## src/rtl/rect_finder_pkg.sv

```systemverilog
// Shared definitions for the rectangle-loop datapath (finder + flip unit).
// Holds the finder FSM state type and the MSB-first matrix bit mapping
// that both blocks must agree on.
package rect_pkg;

  typedef enum logic [1:0] {
    IDLE   = 2'd0,
    SCAN   = 2'd1,
    RESULT = 2'd2
  } state_t;

  // Element (r,c) of a rows x cols matrix lives at this bit of the flat
  // vector; (0,0) is the MSB.
  function automatic int bit_index(input int r, input int c,
                                   input int rows, input int cols);
    return rows*cols - 1 - (r*cols + c);
  endfunction

endpackage

```

## src/rtl/rect_finder_if.sv

```systemverilog
// Request/result bundle between a scan requester and rect_finder.
//   master : drives start, m_in, res_ready; observes busy/result
//   slave  : the finder itself
interface rect_finder_if #(
  parameter int ROWS = 4,
  parameter int COLS = 4
);
  localparam int RW = $clog2(ROWS);
  localparam int CW = $clog2(COLS);

  logic                 start;
  logic [ROWS*COLS-1:0] m_in;
  logic                 busy;
  logic                 res_valid;
  logic                 res_ready;
  logic                 found;
  logic [RW-1:0]        r1;
  logic [RW-1:0]        r2;
  logic [CW-1:0]        c1;
  logic [CW-1:0]        c2;

  modport master (
    output start, m_in, res_ready,
    input  busy, res_valid, found, r1, r2, c1, c2
  );

  modport slave (
    input  start, m_in, res_ready,
    output busy, res_valid, found, r1, r2, c1, c2
  );
endinterface

```

## src/rtl/rect_col_pick.sv

```systemverilog
// Combinational column picker for one ANDed row pair.
//   i_vec  : COLS-bit vector, bit c = column c has a 1 in both rows
//   o_hit  : at least two columns set (a rectangle exists for this pair)
//   o_lo   : lowest set column index
//   o_hi   : second-lowest set column index
module rect_col_pick #(
  parameter  int COLS = 4,
  localparam int CW   = $clog2(COLS)
) (
  input  logic [COLS-1:0] i_vec,
  output logic            o_hit,
  output logic [CW-1:0]   o_lo,
  output logic [CW-1:0]   o_hi
);

  // Saturating count: only "0, 1, >=2" matters.
  logic [1:0] w_cnt;

  always_comb begin
    w_cnt = 2'd0;
    o_lo  = '0;
    o_hi  = '0;
    for (int c = 0; c < COLS; c++) begin
      if (i_vec[c]) begin
        if (w_cnt == 2'd0) o_lo = CW'(c);
        else if (w_cnt == 2'd1) o_hi = CW'(c);
        if (w_cnt != 2'd2) w_cnt = w_cnt + 2'd1;
      end
    end
    o_hit = (w_cnt == 2'd2);
  end

endmodule

```

## src/rtl/rect_finder.sv

```systemverilog
// Finds the first axis-aligned rectangle with four 1-corners in a captured
// ROWS x COLS binary matrix, testing one row pair per cycle.
//   clk  : rising-edge clock
//   rst  : synchronous active-high reset
//   bus  : slave side of rect_finder_if (start/m_in request, registered
//          busy/res_valid/found/r1/r2/c1/c2 result, res_ready accept)
// Pair order: r1 ascending, r2 ascending from r1+1. A hit latches the two
// lowest common columns; exhausting all pairs reports found=0 with zeroed
// coordinates.
module rect_finder
  import rect_pkg::*;
#(
  parameter  int ROWS = 4,
  parameter  int COLS = 4,
  localparam int RW   = $clog2(ROWS),
  localparam int CW   = $clog2(COLS)
) (
  input  logic          clk,
  input  logic          rst,
  rect_finder_if.slave  bus
);

  localparam logic [RW-1:0] LAST_R2 = RW'(ROWS-1);
  localparam logic [RW-1:0] LAST_R1 = RW'(ROWS-2);

  state_t               r_state, w_state_n;
  logic [ROWS*COLS-1:0] r_mat;
  logic [RW-1:0]        r_pr1, r_pr2;

  logic                 r_busy, r_valid, r_found;
  logic [RW-1:0]        r_r1, r_r2;
  logic [CW-1:0]        r_c1, r_c2;

  logic [ROWS-1:0][COLS-1:0] w_rows;
  logic [COLS-1:0]      w_and;
  logic                 w_hit;
  logic [CW-1:0]        w_lo, w_hi;
  logic                 w_last;
  logic                 w_accept;

  // Unflatten the captured matrix into rows; bit c of a row is column c.
  for (genvar r = 0; r < ROWS; r++) begin : g_row
    for (genvar c = 0; c < COLS; c++) begin : g_col
      assign w_rows[r][c] = r_mat[bit_index(r, c, ROWS, COLS)];
    end
  end

  assign w_and = w_rows[r_pr1] & w_rows[r_pr2];

  rect_col_pick #(.COLS(COLS)) u_pick (
    .i_vec (w_and),
    .o_hit (w_hit),
    .o_lo  (w_lo),
    .o_hi  (w_hi)
  );

  assign w_last   = (r_pr1 == LAST_R1) && (r_pr2 == LAST_R2);
  assign w_accept = (r_state == IDLE) && bus.start;

  // Next-state logic
  always_comb begin
    w_state_n = r_state;
    case (r_state)
      IDLE:    if (bus.start) w_state_n = SCAN;
      SCAN:    if (w_hit || w_last) w_state_n = RESULT;
      RESULT:  if (bus.res_ready) w_state_n = IDLE;
      default: w_state_n = IDLE;
    endcase
  end

  // State register; busy/valid are registered from the next state so they
  // line up with the state they describe.
  always_ff @(posedge clk) begin
    if (rst) begin
      r_state <= IDLE;
      r_busy  <= 1'b0;
      r_valid <= 1'b0;
    end else begin
      r_state <= w_state_n;
      r_busy  <= (w_state_n != IDLE);
      r_valid <= (w_state_n == RESULT);
    end
  end

  // Matrix capture, pair counters and result registers
  always_ff @(posedge clk) begin
    if (rst) begin
      r_mat   <= '0;
      r_pr1   <= '0;
      r_pr2   <= '0;
      r_found <= 1'b0;
      r_r1    <= '0;
      r_r2    <= '0;
      r_c1    <= '0;
      r_c2    <= '0;
    end else if (w_accept) begin
      r_mat <= bus.m_in;
      r_pr1 <= '0;
      r_pr2 <= RW'(1);
    end else if (r_state == SCAN) begin
      if (w_hit) begin
        r_found <= 1'b1;
        r_r1    <= r_pr1;
        r_r2    <= r_pr2;
        r_c1    <= w_lo;
        r_c2    <= w_hi;
      end else if (w_last) begin
        r_found <= 1'b0;
        r_r1    <= '0;
        r_r2    <= '0;
        r_c1    <= '0;
        r_c2    <= '0;
      end else if (r_pr2 == LAST_R2) begin
        // Wrap: next r1, r2 restarts just above it. Never reached with the
        // terminal pair, so r1+2 stays in range.
        r_pr1 <= r_pr1 + RW'(1);
        r_pr2 <= r_pr1 + RW'(2);
      end else begin
        r_pr2 <= r_pr2 + RW'(1);
      end
    end
  end

  assign bus.busy      = r_busy;
  assign bus.res_valid = r_valid;
  assign bus.found     = r_found;
  assign bus.r1        = r_r1;
  assign bus.r2        = r_r2;
  assign bus.c1        = r_c1;
  assign bus.c2        = r_c2;

endmodule

```

## src/flat_wrapper.sv

```systemverilog
// flat-port wrapper written by rule: the top's interface ports become plain ports
module rect_finder_flat import rect_pkg::*;
#(
  parameter  int ROWS = 4,
  parameter  int COLS = 4,
  localparam int RW   = $clog2(ROWS),
  localparam int CW   = $clog2(COLS)
)
  (clk, rst, bus_start, bus_m_in, bus_res_ready, bus_busy, bus_res_valid, bus_found, bus_r1, bus_r2, bus_c1, bus_c2);
  rect_finder_if #(.ROWS(ROWS), .COLS(COLS)) bus_i ();
  input  logic clk;
  input  logic rst;
  input wire logic [$bits(bus_i.start)-1:0] bus_start;
  input wire logic [$bits(bus_i.m_in)-1:0] bus_m_in;
  input wire logic [$bits(bus_i.res_ready)-1:0] bus_res_ready;
  output wire logic [$bits(bus_i.busy)-1:0] bus_busy;
  output wire logic [$bits(bus_i.res_valid)-1:0] bus_res_valid;
  output wire logic [$bits(bus_i.found)-1:0] bus_found;
  output wire logic [$bits(bus_i.r1)-1:0] bus_r1;
  output wire logic [$bits(bus_i.r2)-1:0] bus_r2;
  output wire logic [$bits(bus_i.c1)-1:0] bus_c1;
  output wire logic [$bits(bus_i.c2)-1:0] bus_c2;
  assign bus_i.start = bus_start;
  assign bus_i.m_in = bus_m_in;
  assign bus_i.res_ready = bus_res_ready;
  assign bus_busy = bus_i.busy;
  assign bus_res_valid = bus_i.res_valid;
  assign bus_found = bus_i.found;
  assign bus_r1 = bus_i.r1;
  assign bus_r2 = bus_i.r2;
  assign bus_c1 = bus_i.c1;
  assign bus_c2 = bus_i.c2;
  rect_finder #(.ROWS(ROWS), .COLS(COLS)) u_core (.clk(clk), .rst(rst), .bus(bus_i));
endmodule
```

## config.mk

```make
export PLATFORM = asap7
export DESIGN_NAME = rect_finder_flat
export DESIGN_NICKNAME = d
export VERILOG_FILES = /design/src/rtl/rect_finder_pkg.sv /design/src/rtl/rect_finder_if.sv /design/src/rtl/rect_col_pick.sv /design/src/rtl/rect_finder.sv /design/src/flat_wrapper.sv
export SDC_FILE = /design/constraint.sdc
export NUM_CORES = 1
export LEC_CHECK = 0
export ABC_AREA = 0
export BUFFER_PORTS_ARGS = -buffer_cell BUFx2_ASAP7_75t_R
export CAP_MARGIN = 15
export CORE_MARGIN = 0.5
export CORE_UTILIZATION = 51
export CORNER = BC
export CTS_CLUSTER_DIAMETER = 8
export DETAILED_ROUTE_END_ITERATION = 16
export GPL_TIMING_DRIVEN = 0
export PLACE_DENSITY = 0.79
export SETUP_SLACK_MARGIN = 20.0
export SLEW_MARGIN = 40
export SYNTH_ARGS = -nofsm -noshare
export SYNTH_HDL_FRONTEND = slang
export SYNTH_SLANG_ARGS = --single-unit
```

## constraint.sdc

```tcl
# times in ps, capacitances in fF
create_clock -name clk -period 250 [get_ports clk]
set_clock_uncertainty 15 [all_clocks]
set_input_delay 37.5 -clock clk [delete_from_list [all_inputs] [get_ports clk]]
set_output_delay 37.5 -clock clk [all_outputs]
set_load 3 [all_outputs]
```

## asap7_excerpts/config.mk

```make
# Excerpt of asap7/config.mk
# The design's config.mk overrides what is set with ?=.
export DONT_USE_CELLS          = *x1p*_ASAP7* *xp*_ASAP7*
export DONT_USE_CELLS          += SDF* ICG*
export MIN_ROUTING_LAYER       ?= M2
export MIN_CLK_ROUTING_LAYER   ?= M4
export MAX_ROUTING_LAYER       ?= M7
```

## asap7_excerpts/tech.lef

```lef
# Excerpt of asap7/lef/asap7_tech_1x_201209.lef
LAYER M2
  TYPE ROUTING ;
  DIRECTION HORIZONTAL ;
  WIDTH 0.018 ;
  PITCH 0.045 0.036 ;
END M2
LAYER M3
  TYPE ROUTING ;
  DIRECTION VERTICAL ;
  PITCH 0.036 ;
  WIDTH 0.018 ;
END M3
LAYER M4
  TYPE ROUTING ;
  DIRECTION HORIZONTAL ;
  PITCH 0.048 ;
  WIDTH 0.024 ;
END M4
LAYER M5
  TYPE ROUTING ;
  DIRECTION VERTICAL ;
  PITCH 0.048 ;
  WIDTH 0.024 ;
END M5
LAYER M6
  TYPE ROUTING ;
  DIRECTION HORIZONTAL ;
  PITCH 0.064 ;
  WIDTH 0.032 ;
END M6
LAYER M7
  TYPE ROUTING ;
  DIRECTION VERTICAL ;
  PITCH 0.064 ;
  WIDTH 0.032 ;
  TYPE ROUTING ;
  DIRECTION VERTICAL ;
END M7
# Excerpt of asap7/lef/asap7sc7p5t_28_R_1x_220121a.lef
SITE asap7sc7p5t
  CLASS CORE ;
  SIZE 0.054 BY 0.270 ;
END asap7sc7p5t
```

## asap7_excerpts/setRC.tcl

```tcl
# Excerpt of asap7/setRC.tcl
# Resistance in kohm and capacitance in fF, per um of wire. Final timing uses extracted values instead.
set_layer_rc -layer M2 -resistance 4.62311E-02 -capacitance 1.84542E-01
set_layer_rc -layer M3 -resistance 3.63251E-02 -capacitance 1.53955E-01
set_layer_rc -layer M4 -resistance 2.03083E-02 -capacitance 1.89434E-01
set_layer_rc -layer M5 -resistance 1.93005E-02 -capacitance 1.71593E-01
set_layer_rc -layer M6 -resistance 1.18619E-02 -capacitance 1.76146E-01
set_layer_rc -layer M7 -resistance 1.25311E-02 -capacitance 1.47030E-01
set_wire_rc -signal -resistance 3.23151E-02 -capacitance 1.73323E-01
set_wire_rc -clock -resistance 5.13971E-02 -capacitance 1.44549E-01
```

## asap7_excerpts/cells.lib

```liberty
/* Excerpt of the cell library that the flow read, with its values unchanged. Cells: for some kinds
   of gate, the type with the most instances after synthesis of the first run. Some cells of the
   worst setup path after layout of the first run are included. Delay tables are given for some arcs
   of that path, cut to the rows and columns near its slews and loads. Where several tables fit an
   arc's edges, the slowest sets its delay; tables that set no delay on this path are left out. All
   files have the units and conditions of the first. Everything else is left out. */
/* asap7/lib/NLDM/asap7sc7p5t_INVBUF_RVT_FF_nldm_220122.lib.gz */
library (asap7sc7p5t_INVBUF_RVT_FF_nldm_211120) {
  delay_model : table_lookup;
  capacitive_load_unit (1,ff);
  leakage_power_unit : "1pW";
  time_unit : "1ps";
  voltage_unit : "1V";
  input_threshold_pct_fall : 50;
  input_threshold_pct_rise : 50;
  nom_temperature : 0;
  nom_voltage : 0.77;
  output_threshold_pct_fall : 50;
  output_threshold_pct_rise : 50;
  slew_lower_threshold_pct_fall : 10;
  slew_lower_threshold_pct_rise : 10;
  slew_upper_threshold_pct_fall : 90;
  slew_upper_threshold_pct_rise : 90;
  operating_conditions (PVT_0P77V_0C) {
    process : 1;
    temperature : 0;
    voltage : 0.77;
  }
  lu_table_template (delay_template_7x7_x1) {
    variable_1 : input_net_transition;
    variable_2 : total_output_net_capacitance;
  }
  cell (BUFx6f_ASAP7_75t_R) {
    area : 0.1458;
    pin (Y) {
      direction : output;
      function : "A";
      timing () {
        related_pin : "A";
        timing_sense : positive_unate;
        timing_type : combinational;
        cell_fall (delay_template_7x7_x1) {
          index_1 ("10, 20, 40");
          index_2 ("5.76, 11.52");
          values ( \
            "14.9841, 17.745", \
            "18.0847, 20.795", \
            "22.59, 25.426" \
          );
        }
      }
    }
    pin (A) {
      direction : input;
      capacitance : 1.33316;
      rise_capacitance : 1.33316;
      fall_capacitance : 1.32962;
    }
  }
  cell (INVx1_ASAP7_75t_R) {
    area : 0.04374;
    leakage_power () {
      value : 32.6162;
    }
    pin (Y) {
      direction : output;
      function : "!A";
    }
    pin (A) {
      direction : input;
      capacitance : 0.683716;
      rise_capacitance : 0.683678;
      fall_capacitance : 0.683716;
    }
  }
}
/* asap7/lib/NLDM/asap7sc7p5t_OA_RVT_FF_nldm_211120.lib.gz */
library (asap7sc7p5t_OA_RVT_FF_nldm_211120) {
  lu_table_template (delay_template_7x7_x1) {
    variable_1 : input_net_transition;
    variable_2 : total_output_net_capacitance;
  }
  cell (OA211x2_ASAP7_75t_R) {
    area : 0.11664;
    leakage_power () {
      value : 109.87;
    }
    pin (Y) {
      direction : output;
      function : "(A1 * B * C) + (A2 * B * C)";
      timing () {
        related_pin : "B";
        timing_sense : positive_unate;
        timing_type : combinational;
        when : "(A1 * !A2 * C)";
        cell_rise (delay_template_7x7_x1) {
          index_1 ("10, 20");
          index_2 ("1.44, 2.88");
          values ( \
            "21.0047, 23.8775", \
            "23.1398, 26.0131" \
          );
        }
      }
    }
    pin (A1) {
      direction : input;
      capacitance : 0.541166;
      rise_capacitance : 0.536639;
      fall_capacitance : 0.541166;
    }
    pin (A2) {
      direction : input;
      capacitance : 0.570419;
      rise_capacitance : 0.570067;
      fall_capacitance : 0.570419;
    }
    pin (B) {
      direction : input;
      capacitance : 0.437017;
      rise_capacitance : 0.437017;
      fall_capacitance : 0.430291;
    }
    pin (C) {
      direction : input;
      capacitance : 0.447261;
      rise_capacitance : 0.447261;
      fall_capacitance : 0.439142;
    }
  }
  cell (OAI22x1_ASAP7_75t_R) {
    area : 0.1458;
    pin (Y) {
      direction : output;
      function : "(!A1 * !A2) + (!B1 * !B2)";
      timing () {
        related_pin : "A1";
        timing_sense : negative_unate;
        timing_type : combinational;
        when : "(!A2 * B1 * !B2)";
        cell_fall (delay_template_7x7_x1) {
          index_1 ("5, 10");
          index_2 ("1.44, 2.88, 5.76, 11.52");
          values ( \
            "8.77998, 11.6962, 17.4649, 28.9556", \
            "10.2902, 13.203, 18.9546, 30.3749" \
          );
        }
      }
    }
    pin (A1) {
      direction : input;
      capacitance : 1.19764;
      rise_capacitance : 1.18129;
      fall_capacitance : 1.19764;
    }
    pin (A2) {
      direction : input;
      capacitance : 1.33519;
      rise_capacitance : 1.33519;
      fall_capacitance : 1.33423;
    }
    pin (B1) {
      direction : input;
      capacitance : 1.10439;
      rise_capacitance : 1.10301;
      fall_capacitance : 1.10439;
    }
    pin (B2) {
      direction : input;
      capacitance : 1.24926;
      rise_capacitance : 1.24926;
      fall_capacitance : 1.23281;
    }
  }
}
/* asap7/lib/NLDM/asap7sc7p5t_SIMPLE_RVT_FF_nldm_211120.lib.gz */
library (asap7sc7p5t_SIMPLE_RVT_FF_nldm_250407) {
  lu_table_template (delay_template_7x7) {
    variable_1 : input_net_transition;
    variable_2 : total_output_net_capacitance;
  }
  cell (NAND2x1_ASAP7_75t_R) {
    area : 0.08748;
    cell_leakage_power : 73.0228;
    leakage_power () {
      value : 73.0228;
    }
    pin (Y) {
      direction : output;
      function : "(!A) + (!B)";
      timing () {
        related_pin : "B";
        timing_sense : negative_unate;
        timing_type : combinational;
        cell_rise (delay_template_7x7) {
          index_1 ("10, 20");
          index_2 ("0.72, 1.44, 2.88");
          values ( \
            "7.80387, 9.91639, 13.8902", \
            "10.0462, 12.84, 17.2648" \
          );
        }
      }
    }
    pin (A) {
      direction : input;
      capacitance : 1.07898;
      rise_capacitance : 1.07898;
      fall_capacitance : 1.04531;
    }
    pin (B) {
      direction : input;
      capacitance : 1.08055;
      rise_capacitance : 1.07894;
      fall_capacitance : 1.08055;
    }
  }
  cell (OR2x6_ASAP7_75t_R) {
    area : 0.17496;
    pin (Y) {
      direction : output;
      function : "(A) + (B)";
      timing () {
        related_pin : "A";
        timing_sense : positive_unate;
        timing_type : combinational;
        cell_fall (delay_template_7x7) {
          index_1 ("5, 10, 20, 40");
          index_2 ("2.88, 5.76");
          values ( \
            "18.0813, 20.1035", \
            "19.5916, 21.6089", \
            "22.7195, 24.7226", \
            "27.9957, 30.0541" \
          );
        }
      }
    }
    pin (A) {
      direction : input;
      capacitance : 1.11296;
      rise_capacitance : 1.11296;
      fall_capacitance : 1.11205;
    }
    pin (B) {
      direction : input;
      capacitance : 1.10821;
      rise_capacitance : 1.08337;
      fall_capacitance : 1.10821;
    }
  }
}
/* asap7/lib/NLDM/asap7sc7p5t_SEQ_RVT_FF_nldm_220123.lib */
library (asap7sc7p5t_SEQ_RVT_FF_nldm_220123) {
  lu_table_template (delay_template_7x7) {
    variable_1 : input_net_transition;
    variable_2 : total_output_net_capacitance;
  }
  cell (DFFHQNx1_ASAP7_75t_R) {
    area : 0.2916;
    leakage_power () {
      value : 150.698;
    }
    pin (QN) {
      direction : output;
      function : "IQN";
    }
    pin (CLK) {
      direction : input;
      capacitance : 0.52201;
      rise_capacitance : 0.517449;
      fall_capacitance : 0.52201;
    }
    pin (D) {
      direction : input;
      capacitance : 0.62135;
      rise_capacitance : 0.62135;
      fall_capacitance : 0.619256;
    }
    ff (IQN,IQNN) {
      clocked_on : "CLK";
      next_state : "!D";
    }
  }
  cell (DFFHQNx2_ASAP7_75t_R) {
    area : 0.30618;
    pin (QN) {
      direction : output;
      function : "IQN";
      timing () {
        related_pin : "CLK";
        timing_sense : non_unate;
        timing_type : rising_edge;
        cell_fall (delay_template_7x7) {
          index_1 ("10, 20, 40");
          index_2 ("2.88, 5.76, 11.52");
          values ( \
            "45.5373, 52.0612, 61.8517", \
            "48.2708, 54.794, 64.5851", \
            "52.2227, 58.7419, 68.5314" \
          );
        }
      }
    }
    pin (CLK) {
      direction : input;
      capacitance : 0.521959;
      rise_capacitance : 0.517415;
      fall_capacitance : 0.521959;
    }
    pin (D) {
      direction : input;
      capacitance : 0.621553;
      rise_capacitance : 0.621553;
      fall_capacitance : 0.619432;
    }
    ff (IQN,IQNN) {
      clocked_on : "CLK";
      next_state : "!D";
    }
  }
}
```

-- Yosys cells after proc, flatten, opt, wreduce, memory -nomap -nowiden
Cells that the tools add are included.
- register bits after elaboration: 33
- bits of input ports: 20
- word-level logic and storage cells: 95
- add/sub/neg operators: 6
- order comparisons: 2
- equal/unequal tests: 14
- multiplexer cells: 42
- bitwise gates (word level): 4
- reductions and logical operators: 15
- operators with widths (cell ; number):
    $mux W2 ; 25
    $bmux W4 S2 ; 2
    $mux W1 ; 12
    $add A2 B1 Y2 const B ; 5
    $eq A2 B2 Y1 const B ; 5
    $ne A2 B2 Y1 const B ; 5
    $reduce_and A3 Y1 ; 3
    $eq A2 B1 Y1 const B ; 4
    $logic_not A2 Y1 ; 4
    $mux W4 ; 2
    $lt A2 B3 Y1 const B ; 2
    $pmux W2 S3 ; 1
    $reduce_bool A2 Y1 ; 3
    $and A4 B4 Y4 ; 1
    $reduce_and A4 Y1 ; 1
    $not A1 Y1 ; 3
    $add A2 B2 Y2 const B ; 1
    $logic_and A1 B1 Y1 ; 2
    $reduce_or A2 Y1 ; 1
    $logic_or A1 B1 Y1 ; 1

-- Depth between registers and ports, before layout
Gate-level depths: netlist of the first run.
- depth after elaboration: 18
- gate-level depth with buffers: 9
- gate-level depth less buffers: 7

-- Cells and area by module
From an unflattened synthesis of the first run, not the netlist that was laid out.
- cells, all modules: 209
- area, all modules: 25.865 µm²
- by module, submodules not included (module ; times used ; cells an instance ; area each (µm²) ; sequential area each (µm²)):
    rect_finder ; 1 ; 193 ; 24.276 ; 9.331
    rect_col_pick ; 1 ; 16 ; 1.589 ; 0.000

-- Least setup slack after synthesis of the first run
No wires, ideal clock.
- kind: register -> register
- from: register u_core.r_pr2[0]
- to: register u_core.r_r2[1], in the netlist u_core.bus.r2[1]
- setup time: 13.7 ps
- data arrival time: 219.2 ps
- slack: 2.1 ps
- cell stages (with the launch flop): 10
- buffers on the path: 2
- clock period less this slack: 247.9 ps
- cells stage by stage: DFFHQNx1 > BUFx6f > NAND2x1 > OA211x2 > OAI22x1 > OA211x2 > OR2x6 > OR3x1 > BUFx6f > OAI22x1
- cells in the longest elaborated chain, start to end: 16
- elaborated cells between the ends (all ways): 22
- those cells by class: 3 x add/sub; 5 x eq/ne; 10 x mux; 1 x bitwise; 3 x reduce/logical
- RTL lines (what ; RTL line ; source):
    start: declaration ; rect_finder.sv:28 ; logic [RW-1:0] r_pr1, r_pr2;
    start signal: assignment ; rect_finder.sv:117 ; r_pr2 <= r_pr1 + RW'(2);
    start signal: assignment ; rect_finder.sv:119 ; r_pr2 <= r_pr2 + RW'(1);
    $bmux W4 S2 ; rect_finder.sv:48 ; assign w_and = w_rows[r_pr1] & w_rows[r_pr2];
    $mux W4 (not written as such) ; rect_finder.sv:48 ;
    $and A4 B4 Y4 ; rect_finder.sv:48 ;
    $mux W1 ; rect_col_pick.sv:24 ; if (i_vec[c]) begin
    $add A2 B1 Y2 or $ne A2 B2 Y1 (tied branches) ; rect_col_pick.sv:27 ; if (w_cnt != 2'd2) w_cnt = w_cnt + 2'd1;
    $mux W2 ; rect_col_pick.sv:27 ;
    $mux W2 ; rect_col_pick.sv:24 ;
    $add A2 B1 Y2 or $ne A2 B2 Y1 (tied branches) ; rect_col_pick.sv:27 ;
    $mux W2 ; rect_col_pick.sv:27 ;
    $mux W2 ; rect_col_pick.sv:24 ;
    $add A2 B1 Y2 or $ne A2 B2 Y1 (tied branches) ; rect_col_pick.sv:27 ;
    $mux W2 ; rect_col_pick.sv:27 ;
    $mux W2 ; rect_col_pick.sv:24 ;
    $eq A2 B2 Y1 ; rect_col_pick.sv:30 ; o_hit = (w_cnt == 2'd2);
    $reduce_bool A2 Y1 (no line) ; -- ;
    $reduce_and A3 Y1 (no line) ; -- ;
    end signal: assignment ; rect_finder.sv:104 ; r_r2 <= r_pr2;
    end: declaration ; rect_finder.sv:31 ; logic [RW-1:0] r_r1, r_r2;
Several ways; a longest one is shown, not always the timed one. The select of a mux whose other input is x is not followed.
A chain may end at the register's enable or synchronous reset.

-- Worst setup path in the final report of the first run
- from: register u_core.r_pr2[0]
- to: register u_core.r_r1[0], in the netlist u_core.bus.r1[0]
- cells in the longest elaborated chain, start to end: 16
- elaborated cells between the ends (all ways): 22
- those cells by class: 3 x add/sub; 5 x eq/ne; 10 x mux; 1 x bitwise; 3 x reduce/logical
- RTL lines (what ; RTL line ; source):
    $bmux W4 S2 ; rect_finder.sv:48 ;
    $mux W4 (not written as such) ; rect_finder.sv:48 ;
    $and A4 B4 Y4 ; rect_finder.sv:48 ;
    $mux W1 ; rect_col_pick.sv:24 ;
    $add A2 B1 Y2 or $ne A2 B2 Y1 (tied branches) ; rect_col_pick.sv:27 ;
    $mux W2 ; rect_col_pick.sv:27 ;
    $mux W2 ; rect_col_pick.sv:24 ;
    $add A2 B1 Y2 or $ne A2 B2 Y1 (tied branches) ; rect_col_pick.sv:27 ;
    $mux W2 ; rect_col_pick.sv:27 ;
    $mux W2 ; rect_col_pick.sv:24 ;
    $add A2 B1 Y2 or $ne A2 B2 Y1 (tied branches) ; rect_col_pick.sv:27 ;
    $mux W2 ; rect_col_pick.sv:27 ;
    $mux W2 ; rect_col_pick.sv:24 ;
    $eq A2 B2 Y1 ; rect_col_pick.sv:30 ;
    $reduce_bool A2 Y1 (no line) ; -- ;
    $reduce_and A3 Y1 (no line) ; -- ;
    end signal: assignment ; rect_finder.sv:103 ; r_r1 <= r_pr1;
    end: declaration ; rect_finder.sv:31 ;
Several ways; a longest one is shown, not always the timed one. The select of a mux whose other input is x is not followed.

-- Use of the excerpt's cells after synthesis of the first run
- instances and area (cell type ; number ; area (µm²)):
    OA211x2 ; 37 ; 4.316
    NAND2x1 ; 36 ; 3.149
    DFFHQNx1 ; 32 ; 9.331
    INVx1 ; 27 ; 1.181
    OAI22x1 ; 9 ; 1.312
    BUFx6f ; 4 ; 0.583
    OR2x6 ; 1 ; 0.175
    types not in the excerpt (20) ; 56 ; 5.642
    total ; 202 ; 25.690

-- Cell delays on the worst setup path of the routed design of the first run
Extracted parasitics: loads include the wires, and delays are computed at the effective capacitance, not at the whole load.
- kind: register -> register
- clock arrival at the launching flip-flop: 36.5 ps
- arc by arc (cell type ; timing arc ; edge in and out ; input wire delay (ps) ; input transition (ps) ; output load (fF) ; cell delay (ps) ; arrival at the output (ps)):
    DFFHQNx2 ; CLK to QN ; rise to fall ; 0.0 ; 21.1 ; 4.54 ; 52.0 ; 88.5
    BUFx6f ; A to Y ; fall to fall ; 0.4 ; 26.7 ; 6.55 ; 19.4 ; 108.3
    NAND2x1 ; B to Y ; fall to rise ; 1.3 ; 11.0 ; 0.49 ; 7.3 ; 116.9
    OA211x2 ; B to Y ; rise to rise ; 0.0 ; 13.4 ; 1.22 ; 21.3 ; 138.2
    OAI22x1 ; A1 to Y ; rise to fall ; 0.1 ; 9.4 ; 3.30 ; 13.6 ; 151.9
    OA211x2 ; C to Y ; fall to fall ; 0.5 ; 21.2 ; 1.77 ; 33.0 ; 185.4
    OR2x6 ; A to Y ; fall to fall ; 0.1 ; 12.0 ; 4.50 ; 21.2 ; 206.7
    OR3x1 ; A to Y ; fall to fall ; 0.3 ; 9.8 ; 1.44 ; 21.7 ; 228.6
    BUFx6f ; A to Y ; fall to fall ; 0.1 ; 12.8 ; 6.72 ; 16.1 ; 244.9
    OAI22x1 ; A2 to Y ; fall to rise ; 0.6 ; 9.7 ; 0.69 ; 8.7 ; 254.2
- data arrival time: 254.3 ps
- data required time: 261.4 ps
- slack: 7.1 ps

==> metrics.cfg, run 1 <==
[route]
num_vias=1922
wl_m2_um=169
top_layer_used=M5
routed-wl-m3_um=229
drc=0
dr_wl_m4_um=33
dr.pass1.iters=3
drt_wl_total_um=442
drt-wirelength-per-cell_um=1.44
ant_nets=0
vias_per_cell=6.24
drt_iter0_markers=38

[power_and_ir_drop]
switching_share=0.291
p_per_area_nw_per_um2=13700
p_sw_mw=0.126
power_leakage_nw=21.9
p_comb_frac=0.241
pwr-share-clk=0.259
p_int_mw=0.307
vdd_drop_max_mv=2.61
seq_power_share=0.500

[critical_path]
r2r_end=u_core.bus.r1[0]
crit_path_max_incr_delay_ps=52
crit_arrival_ps=254
critPathCaptureType=flop
required_ps=261
cp_slowest_cell=DFFHQNx2
start_kind=flop
r2r-start=u_core.r_pr2[0]
critical_path.top_delay_family=compound AO/OA/AOI/OAI gates
ff2ff_path_depth=9
cp-startpoint=u_core.r_pr2[0]
cp_num_cells=9
path_class=flop to flop
rrSetupSlack_ps=7
path_cells=BUFx6f > NAND2x1 > OA211x2 > OAI22x1 > OA211x2 > OR2x6 > OR3x1 > BUFx6f > OAI22x1
setup.worst_path.end=u_core.bus.r1[0]
critPathBufInv=2
worstPathMaxFanout=5

[clock_network]
cts_hold_buffers=0
cts_max_level=2
root_buffer=BUFx2
cts_tree=built
cts_num_sinks=32
numCtsBuffers=5
clk_path_buf_depth=2
clk_latency_ps=37
clkTransAtPathRegs_ps=22

[logic_synthesis]
async_flop_share=0
ys.flop_type=DFFHQNx1
synth_area_um2=25.7
synth-seq-cells=32
ys_top_cells_by_area=DFFHQNx1 (36%), OA211x2 (17%), NAND2x1 (12%)
synth_cell_types=27
yosysWarningCount=1
yosysTopAreaCell=DFFHQNx1
syn_nets=222
seq_area_frac_synth=0.363
yosysTopAreaCellShare=0.363
syn_inst=202
avgSynthCellArea_um2=0.127

[timing]
layout_setup_ws_ps=7.11
period_share=0.972
hold_viol=0
max_freq_mhz=4120
setup_viol=0
fin_setup_tns_ps=0
rsz0062_at_grt=true
slew_violations=0
layout_min_cycle_time_ps=243
worstMarginPinSlew_ps=51.4
relSlewSlack=0.839

[placement]
portBuffers=30
dp_hpwl_um=307
gp_congestion=0.489
place_ws_ps=-10.5

[layout]
area_growth_pct=23.3
fill_cells=275
post-route-util=0.643
nets=275
mostFrequentLayoutCell=BUFx2
diodes=0
layout_common_cells=BUFx2 (45), OA211x2 (37), NAND2x1 (35)
drive_gt1_frac=0.504

[floorplan]
initial_utilization=0.521
fp.dieW_um=8.10
io_pins=31
die_area_um2=65.6
coreArea_um2=49.3
rows=26
die_h_um=8.10

[global_route]
grt_overflow=0
grt_max_degree=11
grt_pass1_vias=1803
grt_pass1_wl_um=745
grt_usage=0.0886

[run_status]
status=complete, no violations

[job]
drv_cap=0

[worst_hold_path]
min_path_type=input pin to flop

-- what timing repair did --
item	4_1_cts	5_1_grt
resized for setup	2	2
setup buffers	9	6
gates cloned	1	0
pin swaps	6	4
endpoints found under the setup margin	15	13
-- final cells by class --
cell class,count,area (µm²),area share
Clock buffer,8,0.627,0.0198
Tap cell,52,1.52,0.0479
Timing Repair Buffer,46,3.63,0.115
Inverter,28,1.24,0.0391
Sequential cell,32,9.36,0.296
Buffer,12,1.18,0.0373
Multi-Input combinational cell,130,14.1,0.446
-- worst reg2reg max path, stage by stage (launching register included) --
cell,delay (ps)
DFFHQNx2,52
BUFx6f,20
NAND2x1,9
OA211x2,21
OAI22x1,14
OA211x2,34
OR2x6,21
OR3x1,22
BUFx6f,16
OAI22x1,9
-- cells by family after synthesis --
| family | Yosys count | share of synthesized area |
|---|---|---|
| adders and majority gates | 1 | 0.00511 |
| and+or+nand+nor | 68 | 0.240 |
| xor gates and xnor gates | 1 | 0.00624 |
| buffers and inverters | 40 | 0.0942 |
| DFF | 32 | 0.363 |
| AOI/OAI and AO/OA | 60 | 0.291 |
-- stage by stage --
stage | hold slack [ps] | cell area [µm²] | total power [mW] | instances
after floorplan | 25.6 | 25.7 | 0.301 | 202
after global placement | 28.1 | 29.4 | 0.315 | 284
after detailed placement | 27.5 | 29.4 | 0.316 | 284
after CTS | 2.71 | 31.0 | 0.427 | 302
after global routing | 0.962 | 31.7 | 0.444 | 308
final | 2.76 | 31.7 | 0.433 | 308
-- power by group through the flow --
stage	registers (mW)	clock network, mW	logic, mW
final	0.216	0.112	0.105
after global routing	0.217	0.118	0.109
after CTS	0.216	0.111	0.0995
after detailed placement	0.224	0	0.0926
after global placement	0.224	0	0.0919
after floorplan	0.223	0	0.0783
-- metal layers --
| metal | vias up | global-route usage |
|---|---|---|
| M6 | 0 | 0 |
| M3 | 84 | 0.186 |
| M2 | 1017 | 0.190 |
| M1 | 802 | - |
| M7 | - | 0 |
| M4 | 19 | 0.0288 |
| M5 | 0 | 0.0243 |
-- cells in the mapped netlist, drive strengths merged (2+ instances only) --
master / count
AND3: 2
AOI221: 2
NOR2: 4
OAI21: 4
BUF: 12
NAND2: 36
OR3: 5
AOI21: 2
OA211: 37
OR4: 4
AND2: 6
INV: 28
AO21: 3
OR2: 10
OAI22: 9
DFFHQN: 32
-- how the worst min path moves through the flow --
stage | start | endpoint | slack (ps) | cells past startpoint
6_report | bus_m_in[6] | u_core.r_mat[6] | 3 | 2
2_1_floorplan | u_core.bus.c2[0] | u_core.bus.c2[0] | 26 | 1
3_5_place_dp | u_core.bus.c2[0] | u_core.bus.c2[0] | 28 | 1
3_3_place_gp | u_core.bus.c2[0] | u_core.bus.c2[0] | 28 | 1
5_1_grt | bus_m_in[10] | u_core.r_mat[10] | 1 | 2
4_1_cts | bus_res_ready | u_core.r_state[1] | 3 | 3
-- sequential cells by signal, summed over array words and instances, names as in the netlist --
register	cells
u_core.bus.found	1
u_core.r_pr2	2
u_core.bus.r2	2
u_core.bus.r1	2
u_core.bus.busy	1
u_core.r_mat	16
u_core.bus.c1	2
u_core.r_state	2
u_core.r_pr1	2
u_core.bus.c2	2
(Power assumes the default switching activity.)
==> run 2: changes to the inputs <==
--- a/config.mk
+++ b/config.mk
@@ -10,3 +10,2 @@
 export CAP_MARGIN = 15
-export CORE_MARGIN = 0.5
 export CORE_UTILIZATION = 51
@@ -22 +21,2 @@
 export SYNTH_SLANG_ARGS = --single-unit
+export TNS_END_PERCENT = 10
==> constraint.sdc (replaced) <==
# times in ps, capacitances in fF
create_clock -name clk -period 250 [get_ports clk]
set_clock_uncertainty 15 [all_clocks]
set_input_delay 50 -clock clk [delete_from_list [all_inputs] [get_ports clk]]
set_output_delay 50 -clock clk [all_outputs]
set_load 3 [all_outputs]
==> metrics.cfg, run 2 (synthesis results as in run 1) <==
[run_status]
status=complete, no violations  ; unchanged

[timing]
slew_violations=0  ; unchanged
fin_setup_tns_ps=0  ; unchanged
layout_min_cycle_time_ps=247  ; was 243 ps
hold_viol=0  ; unchanged
period_share=0.988  ; was 0.972
relSlewSlack=0.838  ; was 0.839
setup_viol=0  ; unchanged
rsz0062_at_grt=true  ; unchanged
max_freq_mhz=4050  ; was 4120 MHz
worstMarginPinSlew_ps=51.7  ; was 51.4 ps

[floorplan]
coreArea_um2=47.4  ; was 49.3 µm²
die_area_um2=82.8  ; was 65.6 µm²
fp.dieW_um=9.10  ; was 8.10 µm
io_pins=31  ; unchanged
die_h_um=9.10  ; was 8.10 µm
rows=25  ; was 26
initial_utilization=0.542  ; was 0.521

[clock_network]
cts_num_sinks=32  ; unchanged
clk_latency_ps=38  ; was 37 ps
root_buffer=BUFx2  ; unchanged
numCtsBuffers=5  ; unchanged
clkTransAtPathRegs_ps=22  ; about the same
cts_max_level=2  ; unchanged
cts_tree=built  ; unchanged
clk_path_buf_depth=2  ; unchanged

[route]
drt_wl_total_um=458  ; was 442 µm
vias_per_cell=6.20  ; was 6.24
wl_m2_um=176  ; was 169 µm
drc=0  ; unchanged
ant_nets=0  ; unchanged
drt-wirelength-per-cell_um=1.49  ; was 1.44 µm
dr.pass1.iters=4  ; was 3
dr_wl_m4_um=43  ; was 33 µm
routed-wl-m3_um=222  ; was 229 µm
num_vias=1902  ; was 1922
drt_iter0_markers=47  ; was 38

[layout]
mostFrequentLayoutCell=BUFx2  ; unchanged
nets=276  ; was 275
fin_cells=307  ; was 308
area_growth_pct=23.6  ; was 23.3%
layout_common_cells=BUFx2 (44), OA211x2 (37), NAND2x1 (35)  ; was BUFx2 (45), OA211x2 (37), NAND2x1 (35)
regMostFlops=u_core.r_mat  ; unchanged
drive_gt1_frac=0.502  ; was 0.504
diodes=0  ; unchanged
fin_area_um2=31.8  ; was 31.7 µm²
largest_reg_flops=16  ; unchanged

[critical_path]
crit_path_max_incr_delay_ps=43  ; was 52 ps
start_kind=flop  ; unchanged
critPathCaptureType=flop  ; unchanged
path_class=flop to flop  ; unchanged
crit_arrival_ps=257  ; was 254 ps
critPathBufInv=3  ; was 2
required_ps=260  ; was 261 ps
path_cells=BUFx6f > BUFx3 > NAND2x1 > OA211x2 > OAI22x1 > OA211x2 > OR2x6 > OR3x1 > BUFx6f > OAI22x1  ; was BUFx6f > NAND2x1 > OA211x2 > OAI22x1 > OA211x2 > OR2x6 > OR3x1 > BUFx6f > OAI22x1
cp_slowest_cell=DFFHQNx1  ; was DFFHQNx2
critical_path.top_delay_family=compound AO/OA/AOI/OAI gates  ; unchanged
worstPathMaxFanout=10  ; was 5

[job]
drv_cap=0  ; unchanged

[power_and_ir_drop]
power_leakage_nw=22.4  ; was 21.9 nW
p_per_area_nw_per_um2=13500  ; was 13700 nW/µm²
vdd_drop_max_mv=2.71  ; was 2.61 mV

[global_route]
grt_pass1_vias=1881  ; was 1803
grt_pass1_wl_um=760  ; was 745 µm
grt_usage=0.0750  ; was 0.0886
grt_overflow=0  ; unchanged
grt_max_degree=11  ; unchanged

[placement]
dp.cells=282  ; was 284
portBuffers=30  ; unchanged
dp_hpwl_um=321  ; was 307 µm
gp_congestion=0.499  ; was 0.489
placed_area_um2=29.3  ; was 29.4 µm²

[worst_hold_path]
min_path_type=input pin to flop  ; unchanged

[run 2: final cells by class]
cell class / count / area, µm²
Fill cell: 259 / 15.6
Tap cell: 50 / 1.46
Clock buffer: 8 / 0.627
Buffer: 12 / 1.18
Inverter: 28 / 1.24
Timing Repair Buffer: 47 / 3.79
Sequential cell: 32 / 9.35
Multi-Input combinational cell: 130 / 14.1
[run 2: report_power, final]
| group | internal (mW) | total, mW | switching [mW] |
|---|---|---|---|
| Clock | 0.0466 | 0.111 | 0.0647 |
| Combinational | 0.0514 | 0.101 | 0.0492 |
| Sequential | 0.206 | 0.216 | 0.0103 |
| Total | 0.304 | 0.428 | 0.124 |
[run 2: path summary, 6_finish.rpt]
check,startpoint,end,slack (ps),cells past startpoint
hold reg to reg,u_core.bus.c2[0],u_core.bus.c2[0],28,1
hold / removal,bus_m_in[1],u_core.r_mat[1],15,2
setup / recovery,u_core.r_pr1[0],u_core.bus.r2[0],3,10
setup reg to reg,u_core.r_pr1[0],u_core.bus.r2[0],3,10
[run 2: timing repair]
action	4_1_cts	5_1_grt
setup endpoints to repair	15	15
hold buffers	0	0
pin swaps	8	9
gates cloned	0	0
setup buffers	11	6
gates resized for setup	1	3
[run 2: layer usage]
metal | part of all wire | up-vias | track usage
M6 | 0 | 0 | 0
M3 | 0.48 | 82 | 0.156
M7 | 0 | - | 0
M1 | - | 804 | -
M4 | 0.094 | 18 | 0.0375
M2 | 0.38 | 998 | 0.145
M5 | 0.035 | 0 | 0.0269
[run 2: through the flow]
stage | hold slack [ps] | setup WS (ps) | utilization | power, mW
final | 15.2 | 2.94 | 0.670 | 0.428
after global routing | 12.9 | -3.05 | 0.670 | 0.440
after CTS | 15.1 | 1.31 | 0.654 | 0.423
after detailed placement | 27.7 | -9.67 | 0.619 | 0.316
after global placement | 27.6 | -9.66 | 0.619 | 0.316
after floorplan | 25.6 | 5.21 | - | 0.301
